File: config.mk
export PLATFORM = asap7
export DESIGN_NAME = header_inserter_flat
export DESIGN_NICKNAME = d
export VERILOG_FILES = /design/src/rtl/header_inserter_if.sv /design/src/rtl/header_inserter.sv /design/src/flat_wrapper.sv
export SDC_FILE = /design/constraint.sdc
export NUM_CORES = 2
export LEC_CHECK = 0
export BUFFER_PORTS_ARGS = -buffer_cell BUFx2_ASAP7_75t_R
export CORE_UTILIZATION = 59
export CORNER = TC
export CTS_CLUSTER_DIAMETER = 30
export DETAILED_ROUTE_END_ITERATION = 8
export GPL_TIMING_DRIVEN = 0
export PLACE_DENSITY = 0.88
export REMOVE_ABC_BUFFERS = 1
export SKIP_LAST_GASP = 1
export SLEW_MARGIN = 20
export SYNTH_ARGS = -nofsm -noshare
export SYNTH_HDL_FRONTEND = slang
export SYNTH_SLANG_ARGS = --single-unit
File: constraint.sdc
# times in ps, capacitances in fF
create_clock -name clk -period 7710 [get_ports clk]
set_input_delay 1542 -clock clk [delete_from_list [all_inputs] [get_ports clk]]
set_output_delay 1542 -clock clk [all_outputs]
set_load 2 [all_outputs]
File: src/rtl/header_inserter_if.sv
// Avalon-ST style streaming interface (valid/ready, data, sop, eop, empty).
interface avalon_st_if #(
    parameter int DATA_WIDTH = 128
);
    localparam int EMPTY_W = (DATA_WIDTH > 8) ? $clog2(DATA_WIDTH / 8) : 1;

    logic                  valid;
    logic                  ready;
    logic [DATA_WIDTH-1:0] data;
    logic                  sop;
    logic                  eop;
    logic [EMPTY_W-1:0]    empty;

    modport master (output valid, data, sop, eop, empty, input ready);
    modport slave  (input valid, data, sop, eop, empty, output ready);
endinterface

File: src/rtl/header_inserter.sv
// Prepends a runtime-length header to each packet of an Avalon-ST stream.
// Optional HEADER_INSERTER_SEQ_NUM_EN stamps a packet sequence number into the last header word.
//
// state  | meaning
// IDLE   | waiting for sop; non-sop words are dropped and counted
// LATCH  | one cycle: capture header_data and clamped header_words
// HEADER | emit latched header words, payload stalled
// DATA   | combinational payload pass-through until eop handshake
module header_inserter #(
    parameter int DATA_WIDTH    = 128,
    parameter int MAX_HDR_WORDS = 4,
    parameter int CNT_WIDTH     = 16,
    localparam int LEN_W   = $clog2(MAX_HDR_WORDS + 1),
    localparam int HDR_W   = MAX_HDR_WORDS * DATA_WIDTH,
    localparam int EMPTY_W = (DATA_WIDTH > 8) ? $clog2(DATA_WIDTH / 8) : 1
) (
    input  logic                 clk,
    input  logic                 rst,
    avalon_st_if.slave           data_in,
    avalon_st_if.master          data_out,
    input  logic [HDR_W-1:0]     header_data,
    input  logic [LEN_W-1:0]     header_words,
    output logic [CNT_WIDTH-1:0] drop_cnt
);

    typedef enum logic [1:0] {
        IDLE   = 2'd0,
        LATCH  = 2'd1,
        HEADER = 2'd2,
        DATA   = 2'd3
    } state_t;

    state_t                state_q;
    state_t                state_d;
    logic [LEN_W-1:0]      k_q;
    logic [LEN_W-1:0]      len_q;
    logic [LEN_W-1:0]      len_in;
    logic [HDR_W-1:0]      hdr_q;
    logic                  first_q;
    logic [DATA_WIDTH-1:0] hdr_word;
    logic                  last_hdr;
    logic                  drop;

    assign len_in   = (header_words > LEN_W'(MAX_HDR_WORDS)) ? LEN_W'(MAX_HDR_WORDS) : header_words;
    assign last_hdr = (k_q == len_q - LEN_W'(1));

`ifdef HEADER_INSERTER_SEQ_NUM_EN
    logic [CNT_WIDTH-1:0] seq_q;

    always_ff @(posedge clk or posedge rst) begin
        if (rst) begin
            seq_q <= '0;
        end else if (state_q == DATA && data_in.valid && data_out.ready && data_in.eop) begin
            seq_q <= seq_q + 1'b1;
        end
    end
`endif

    always_comb begin
        hdr_word = '0;
        for (int i = 0; i < MAX_HDR_WORDS; i++) begin
            if (k_q == LEN_W'(i)) begin
                hdr_word = hdr_q[(MAX_HDR_WORDS - i) * DATA_WIDTH - 1 -: DATA_WIDTH];
            end
        end
`ifdef HEADER_INSERTER_SEQ_NUM_EN
        if (last_hdr) begin
            hdr_word[CNT_WIDTH-1:0] = seq_q;
        end
`endif
    end

    always_ff @(posedge clk or posedge rst) begin
        if (rst) begin
            state_q <= IDLE;
        end else begin
            state_q <= state_d;
        end
    end

    always_comb begin
        state_d        = state_q;
        drop           = 1'b0;
        data_in.ready  = 1'b0;
        data_out.valid = 1'b0;
        data_out.data  = '0;
        data_out.sop   = 1'b0;
        data_out.eop   = 1'b0;
        data_out.empty = '0;
        case (state_q)
            IDLE: begin
                // sop words are left on the bus so the packet starts only after the header is latched
                data_in.ready = ~data_in.sop;
                if (data_in.valid) begin
                    if (data_in.sop) begin
                        state_d = LATCH;
                    end else begin
                        drop = 1'b1;
                    end
                end
            end
            LATCH: begin
                state_d = (len_in != '0) ? HEADER : DATA;
            end
            HEADER: begin
                data_out.valid = 1'b1;
                data_out.data  = hdr_word;
                data_out.sop   = (k_q == '0);
                if (data_out.ready && last_hdr) begin
                    state_d = DATA;
                end
            end
            DATA: begin
                data_out.valid = data_in.valid;
                data_in.ready  = data_out.ready;
                data_out.data  = data_in.data;
                data_out.eop   = data_in.eop;
                data_out.empty = data_in.eop ? data_in.empty : '0;
                data_out.sop   = (len_q == '0) && first_q && data_in.sop;
                if (data_in.valid && data_out.ready && data_in.eop) begin
                    state_d = IDLE;
                end
            end
            default: state_d = IDLE;
        endcase
        if (rst) begin
            data_in.ready  = 1'b0;
            data_out.valid = 1'b0;
            data_out.sop   = 1'b0;
            data_out.eop   = 1'b0;
            data_out.empty = '0;
        end
    end

    always_ff @(posedge clk or posedge rst) begin
        if (rst) begin
            k_q      <= '0;
            len_q    <= '0;
            hdr_q    <= '0;
            first_q  <= 1'b0;
            drop_cnt <= '0;
        end else begin
            case (state_q)
                IDLE: begin
                    if (drop && drop_cnt != '1) begin
                        drop_cnt <= drop_cnt + 1'b1;
                    end
                end
                LATCH: begin
                    hdr_q   <= header_data;
                    len_q   <= len_in;
                    first_q <= 1'b1;
                    k_q     <= '0;
                end
                HEADER: begin
                    if (data_out.ready && !last_hdr) begin
                        k_q <= k_q + 1'b1;
                    end
                end
                DATA: begin
                    if (data_in.valid && data_out.ready) begin
                        first_q <= 1'b0;
                        if (data_in.eop) begin
                            k_q <= '0;
                        end
                    end
                end
                default: ;
            endcase
        end
    end

endmodule

File: src/flat_wrapper.sv
// flat-port wrapper written by rule: the top's interface ports become plain ports
module header_inserter_flat 
#(
    parameter int DATA_WIDTH    = 128,
    parameter int MAX_HDR_WORDS = 4,
    parameter int CNT_WIDTH     = 16,
    localparam int LEN_W   = $clog2(MAX_HDR_WORDS + 1),
    localparam int HDR_W   = MAX_HDR_WORDS * DATA_WIDTH,
    localparam int EMPTY_W = (DATA_WIDTH > 8) ? $clog2(DATA_WIDTH / 8) : 1
)
  (clk, rst, header_data, header_words, drop_cnt, data_in_valid, data_in_data, data_in_sop, data_in_eop, data_in_empty, data_in_ready, data_out_valid, data_out_data, data_out_sop, data_out_eop, data_out_empty, data_out_ready);
  avalon_st_if #(.DATA_WIDTH(DATA_WIDTH)) data_in_i ();
  avalon_st_if #(.DATA_WIDTH(DATA_WIDTH)) data_out_i ();
  input  logic clk;
  input  logic rst;
  input  logic [HDR_W-1:0] header_data;
  input  logic [LEN_W-1:0] header_words;
  output logic [CNT_WIDTH-1:0] drop_cnt;
  input wire logic [$bits(data_in_i.valid)-1:0] data_in_valid;
  input wire logic [$bits(data_in_i.data)-1:0] data_in_data;
  input wire logic [$bits(data_in_i.sop)-1:0] data_in_sop;
  input wire logic [$bits(data_in_i.eop)-1:0] data_in_eop;
  input wire logic [$bits(data_in_i.empty)-1:0] data_in_empty;
  output wire logic [$bits(data_in_i.ready)-1:0] data_in_ready;
  output wire logic [$bits(data_out_i.valid)-1:0] data_out_valid;
  output wire logic [$bits(data_out_i.data)-1:0] data_out_data;
  output wire logic [$bits(data_out_i.sop)-1:0] data_out_sop;
  output wire logic [$bits(data_out_i.eop)-1:0] data_out_eop;
  output wire logic [$bits(data_out_i.empty)-1:0] data_out_empty;
  input wire logic [$bits(data_out_i.ready)-1:0] data_out_ready;
  assign data_in_i.valid = data_in_valid;
  assign data_in_i.data = data_in_data;
  assign data_in_i.sop = data_in_sop;
  assign data_in_i.eop = data_in_eop;
  assign data_in_i.empty = data_in_empty;
  assign data_in_ready = data_in_i.ready;
  assign data_out_valid = data_out_i.valid;
  assign data_out_data = data_out_i.data;
  assign data_out_sop = data_out_i.sop;
  assign data_out_eop = data_out_i.eop;
  assign data_out_empty = data_out_i.empty;
  assign data_out_i.ready = data_out_ready;
  header_inserter #(.DATA_WIDTH(DATA_WIDTH), .MAX_HDR_WORDS(MAX_HDR_WORDS), .CNT_WIDTH(CNT_WIDTH)) u_core (.clk(clk), .rst(rst), .data_in(data_in_i), .data_out(data_out_i), .header_data(header_data), .header_words(header_words), .drop_cnt(drop_cnt));
endmodule
[Yosys cells after proc, flatten, opt, wreduce, memory -nomap -nowiden]
Cells that the tools add are included.
Word-level totals
  output and inout port bits: 152
  bits in latches: 0
  memories kept: 0
  input port bits: 653
  register bits after elaboration: 537
  RAM bits: 0
  bits in read-only memories: 0
Cells by class
  reductions and logical operators: 18
  add/sub/neg operators: 3
  multiplexer cells: 32
  multipliers: 0
  equal/unequal tests: 15
  shift operators: 0
  order comparisons: 1
  div/mod/pow operators: 0
  bitwise logic cells: 1
Operators with widths (number)
  2-to-1 mux 128 bit: 4
  case mux 128 bit (2 select lines): 1
  adder 16 x 1 -> 16 bit (second input constant): 1
  inequality test 16 bit (second input constant): 1
  2-to-1 mux 3 bit: 4
  2-to-1 mux 4 bit: 3
  2-to-1 mux 1 bit: 10
  case mux 3 bit (3 select lines): 1
  2-to-1 mux 2 bit: 4
  inequality test 2 x 1 -> 1 bit (second input constant): 4
  case mux 1 bit (2 select lines): 4
  case mux 2 bit (4 select lines): 1
  AND reduction 4 bit: 2
  logical AND 1 bit: 7
  equality test 3 x 2 -> 1 bit (second input constant): 2
  zero test 3 bit: 2
  inequality test 2 bit (second input constant): 3
  nonzero test 3 bit: 2
  equality test 2 bit (second input constant): 2
  AND reduction 2 bit: 2
  adder 3 x 1 -> 3 bit (second input constant): 1
  equality test 3 x 1 -> 1 bit (second input constant): 1
  equality test 3 bit: 1
  > comparator 3 bit (second input constant): 1
  6 further kinds: 6

[Longest topological paths before layout]
  word-level depth: 6
  gate-level depth with buffers: 9
  gate-level depth less buffers: 6

[Least setup slack after synthesis]
Ideal clock, no wire load.
  path type: input -> output
  from: input rst
  to: output data_out_empty[0]
  data arrival time: 3452.8 ps
  stages: 4
  setup slack: 2715.2 ps
  cell sequence: INVx1 AND3x1 BUFx2 AND2x2
Between the ends
  longest elaborated chain between the ends: 1
RTL lines
  start, declared: line flat_wrapper.sv:15  | input logic rst;
  2-to-1 mux 4 bit: line header_inserter.sv:126  | if (rst) begin
  end, declared: line flat_wrapper.sv:29  | output wire logic [$bits(data_out_i.empty)-1:0] data_out_empty;
No other way between the ends.

[Worst setup path in the final report]
  from: input rst
  to: output data_out_empty[2]
The elaborated chain is that of the path after synthesis.

==> impl_metrics.json <==
{
  "maxCapViolCount": 0,
  "period_minus_slack_ps": 3272,
  "cts_root_buf": "BUFx8",
  "syn_inst": 2470,
  "die_x_um": 27.9,
  "fillers": 2882,
  "cts_setup_buffers": 0,
  "die_h_um": 27.9,
  "cp_cell_sequence": "BUFx2 -> INVx4 -> BUFx24 -> AND3x1 -> AND2x2 -> BUFx2",
  "gp_congestion": 0.608,
  "grt_pass1_wl_um": 15600,
  "min_path_type": "flop to flop",
  "ir_drop_v": 0.000414,
  "h-tree-depth": 1,
  "yosysUniqueCellTypes": 31,
  "routed_via_density": 7.53,
  "avgSynthCellArea_um2": 0.160,
  "gr-total-overflow": 0,
  "cpMaxStageDelayCell": "BUFx24",
  "fin_crit_sh": 0.424,
  "tns_ps": 0,
  "max_freq_mhz": 306,
  "worstPathArrival_ps": 1730,
  "grt_max_degree": 58,
  "via_count": 30300,
  "final_hold_viol_count": 0,
  "start_util": 0.597,
  "yosys.area.top_type": "DFFASRHQNx1",
  "avgRoutedWirePerCell_um": 2.62,
  "cts.sink_count": 537,
  "synth.area.top_cells": "DFFASRHQNx1 (51%), OA21x2 (13%), NAND2x1 (13%), OAI22x1 (6.0%), OA211x2 (5.2%)",
  "async_reset_ff_frac": 1.00,
  "io_buffers": 804,
  "crit_type": "input pin to output pin",
  "drt_iter0_drc": 846,
  "path_max_fanout": 40,
  "fin_nets": 4414,
  "drive_gt1_frac": 0.479,
  "wl_m2_um": 2970,
  "grt_pass1_vias": 27900,
  "num_rows": 95,
  "slew_violations": 0,
  "setup_viol": 0,
  "crit_path_end_kind": "output pin",
  "dr_wl_m4_um": 1980,
  "final_cells": 4021,
  "clkTransAtPathRegs_ps": 17,
  "slew_headroom": 0.605,
  "dp_hpwl_um": 8320,
  "m3_length_um": 4630,
  "leakagePower_nw": 381,
  "clock_path_buffers": 3,
  "total_power_uw": 520,
  "ant_nets": 0,
  "cts_tree": "done",
  "syn_area_um2": 396,
  "yosysWarnings": 1,
  "dieArea_um2": 779,
  "slowest_delay_ps": 43,
  "layout_commonest_cell": "BUFx2",
  "boundaryPins": 805,
  "synth_ff_type": "DFFASRHQNx1",
  "clock_latency_ps": 99,
  "dp_cells": 3969,
  "post_cts_resized": 0,
  "status": "finished, final reports clean",
  "final_cell_mix": "BUFx2 (807), NAND2x1 (565), DFFASRHQNx1 (537), TIEHIx1 (537), OA21x2 (518)",
  "p_per_area_nw_per_um2": 1010,
  "yosysSeqAreaShare": 0.514,
  "cts_made_buffers": 28,
  "wirelength_um": 10500,
  "cts_hold_buf": 0,
  "critPathRequiredTime_ps": 6168,
  "first_pass_iters": 4,
  "rsz0062_at_grt": "no",
  "synth_top_area_frac": 0.514,
  "ys_seq_elements": 537,
  "start_kind": "input pin",
  "grt_util_all_layers": 0.159,
  "syn2layout_area_growth_pct": 29.4,
  "drc": 0,
  "path_common_cell": "BUFx2",
  "skew_ps": 7.76,
  "n_antenna_cell": 0,
  "core_um2": 663,
  "worstMarginPinSlew_ps": 126
}
path summary, 6_finish.rpt:
kind	startpoint	to	slack [ps]	depth (start not counted)
min in group asynchronous	rst	u_core.hdr_q[56]$_DFFE_PP0P_	1455	2
max in group asynchronous	rst	u_core.hdr_q[258]$_DFFE_PP0P_	5990	7
hold reg to reg	u_core.drop_cnt[15]$_DFFE_PP0P_	u_core.drop_cnt[15]$_DFFE_PP0P_	65	1
setup / recovery	rst	data_out_empty[2]	4438	6
setup reg to reg	u_core.state_q[0]$_DFFE_PP0P_	u_core.hdr_q[121]$_DFFE_PP0P_	7083	15
hold / removal	u_core.drop_cnt[15]$_DFFE_PP0P_	u_core.drop_cnt[15]$_DFFE_PP0P_	65	1
final cells by class:
| cell class | instances | area, µm² | area share |
|---|---|---|---|
| clock inverters | 9 | 0.787 | 0.00154 |
| tie cells | 537 | 23.5 | 0.0459 |
| clock buffers | 43 | 11.2 | 0.0218 |
| flip-flops and latches | 537 | 204 | 0.397 |
| multi-input cells | 1684 | 174 | 0.340 |
| repair buffers | 941 | 90.7 | 0.177 |
| inverters | 32 | 1.52 | 0.00296 |
| well taps | 238 | 6.94 | 0.0136 |
Yosys cell counts (3+ instances only):
| library cell | number |
|---|---|
| BUFx4f | 9 |
| AO21x1 | 7 |
| DFFASRHQNx1 | 537 |
| OA211x2 | 176 |
| OA21x2 | 518 |
| OA22x2 | 48 |
| BUFx6f | 5 |
| NAND2x1 | 566 |
| OAI21x1 | 3 |
| NOR2x1 | 9 |
| INVx1 | 32 |
| AND3x1 | 7 |
| OAI22x1 | 162 |
| OR3x1 | 93 |
| BUFx2 | 190 |
| OR2x2 | 52 |
| OR4x1 | 11 |
| NOR3x1 | 3 |
| XNOR2x2 | 10 |
| BUFx3 | 11 |
| AND2x2 | 9 |
registers in the layout, summed over array words and instances (netlist names):
name	cells
u_core.drop_cnt	16
u_core.k_q	3
u_core.first_q	1
u_core.len_q	3
u_core.state_q	2
u_core.hdr_q	512
report_power, final:
| group | internal [mW] | leakage (nW) | switching [mW] |
|---|---|---|---|
| Clock | 0.0307 | 18.1 | 0.0285 |
| Combinational | 0.159 | 264 | 0.117 |
| Sequential | 0.147 | 98.9 | 0.0365 |
logic make-up (layout without fill, tap and decap cells):
kind of cell | after synthesis | in the layout | synth area share
and+or+nand+nor | 754 | 754 | 0.168
other | 1 | 537 | 0.000110
DFF | 537 | 537 | 0.514
AOI/OAI and AO/OA | 917 | 917 | 0.266
buffers and inverters | 248 | 1025 | 0.0461
xor gates and xnor gates | 13 | 13 | 0.00534
critical path, delay by kind of cell:
| family | cells | cell delay (ps) |
|---|---|---|
| buf+inv | 4 | 115 |
| simple gates | 2 | 68 |
layer usage:
layer / track usage / up-vias
M7: 0 / -
M6: 0 / 0
M5: 0.0802 / 2
M4: 0.0807 / 583
M3: 0.289 / 2709
M2: 0.346 / 16300
M1: - / 10700
per-stage QoR:
stage	hold slack (ps)	worst slack (ps)	instance area, µm²	utilization
floorplan	56.2	2367	402	-
global placement	58.8	572	468	0.705
detailed placement	59.2	4435	500	0.754
CTS	65.2	4435	512	0.772
global route	67.9	4427	512	0.772
finish	65.1	4438	512	0.772
Note: power is estimated with default switching activity, not from simulation.
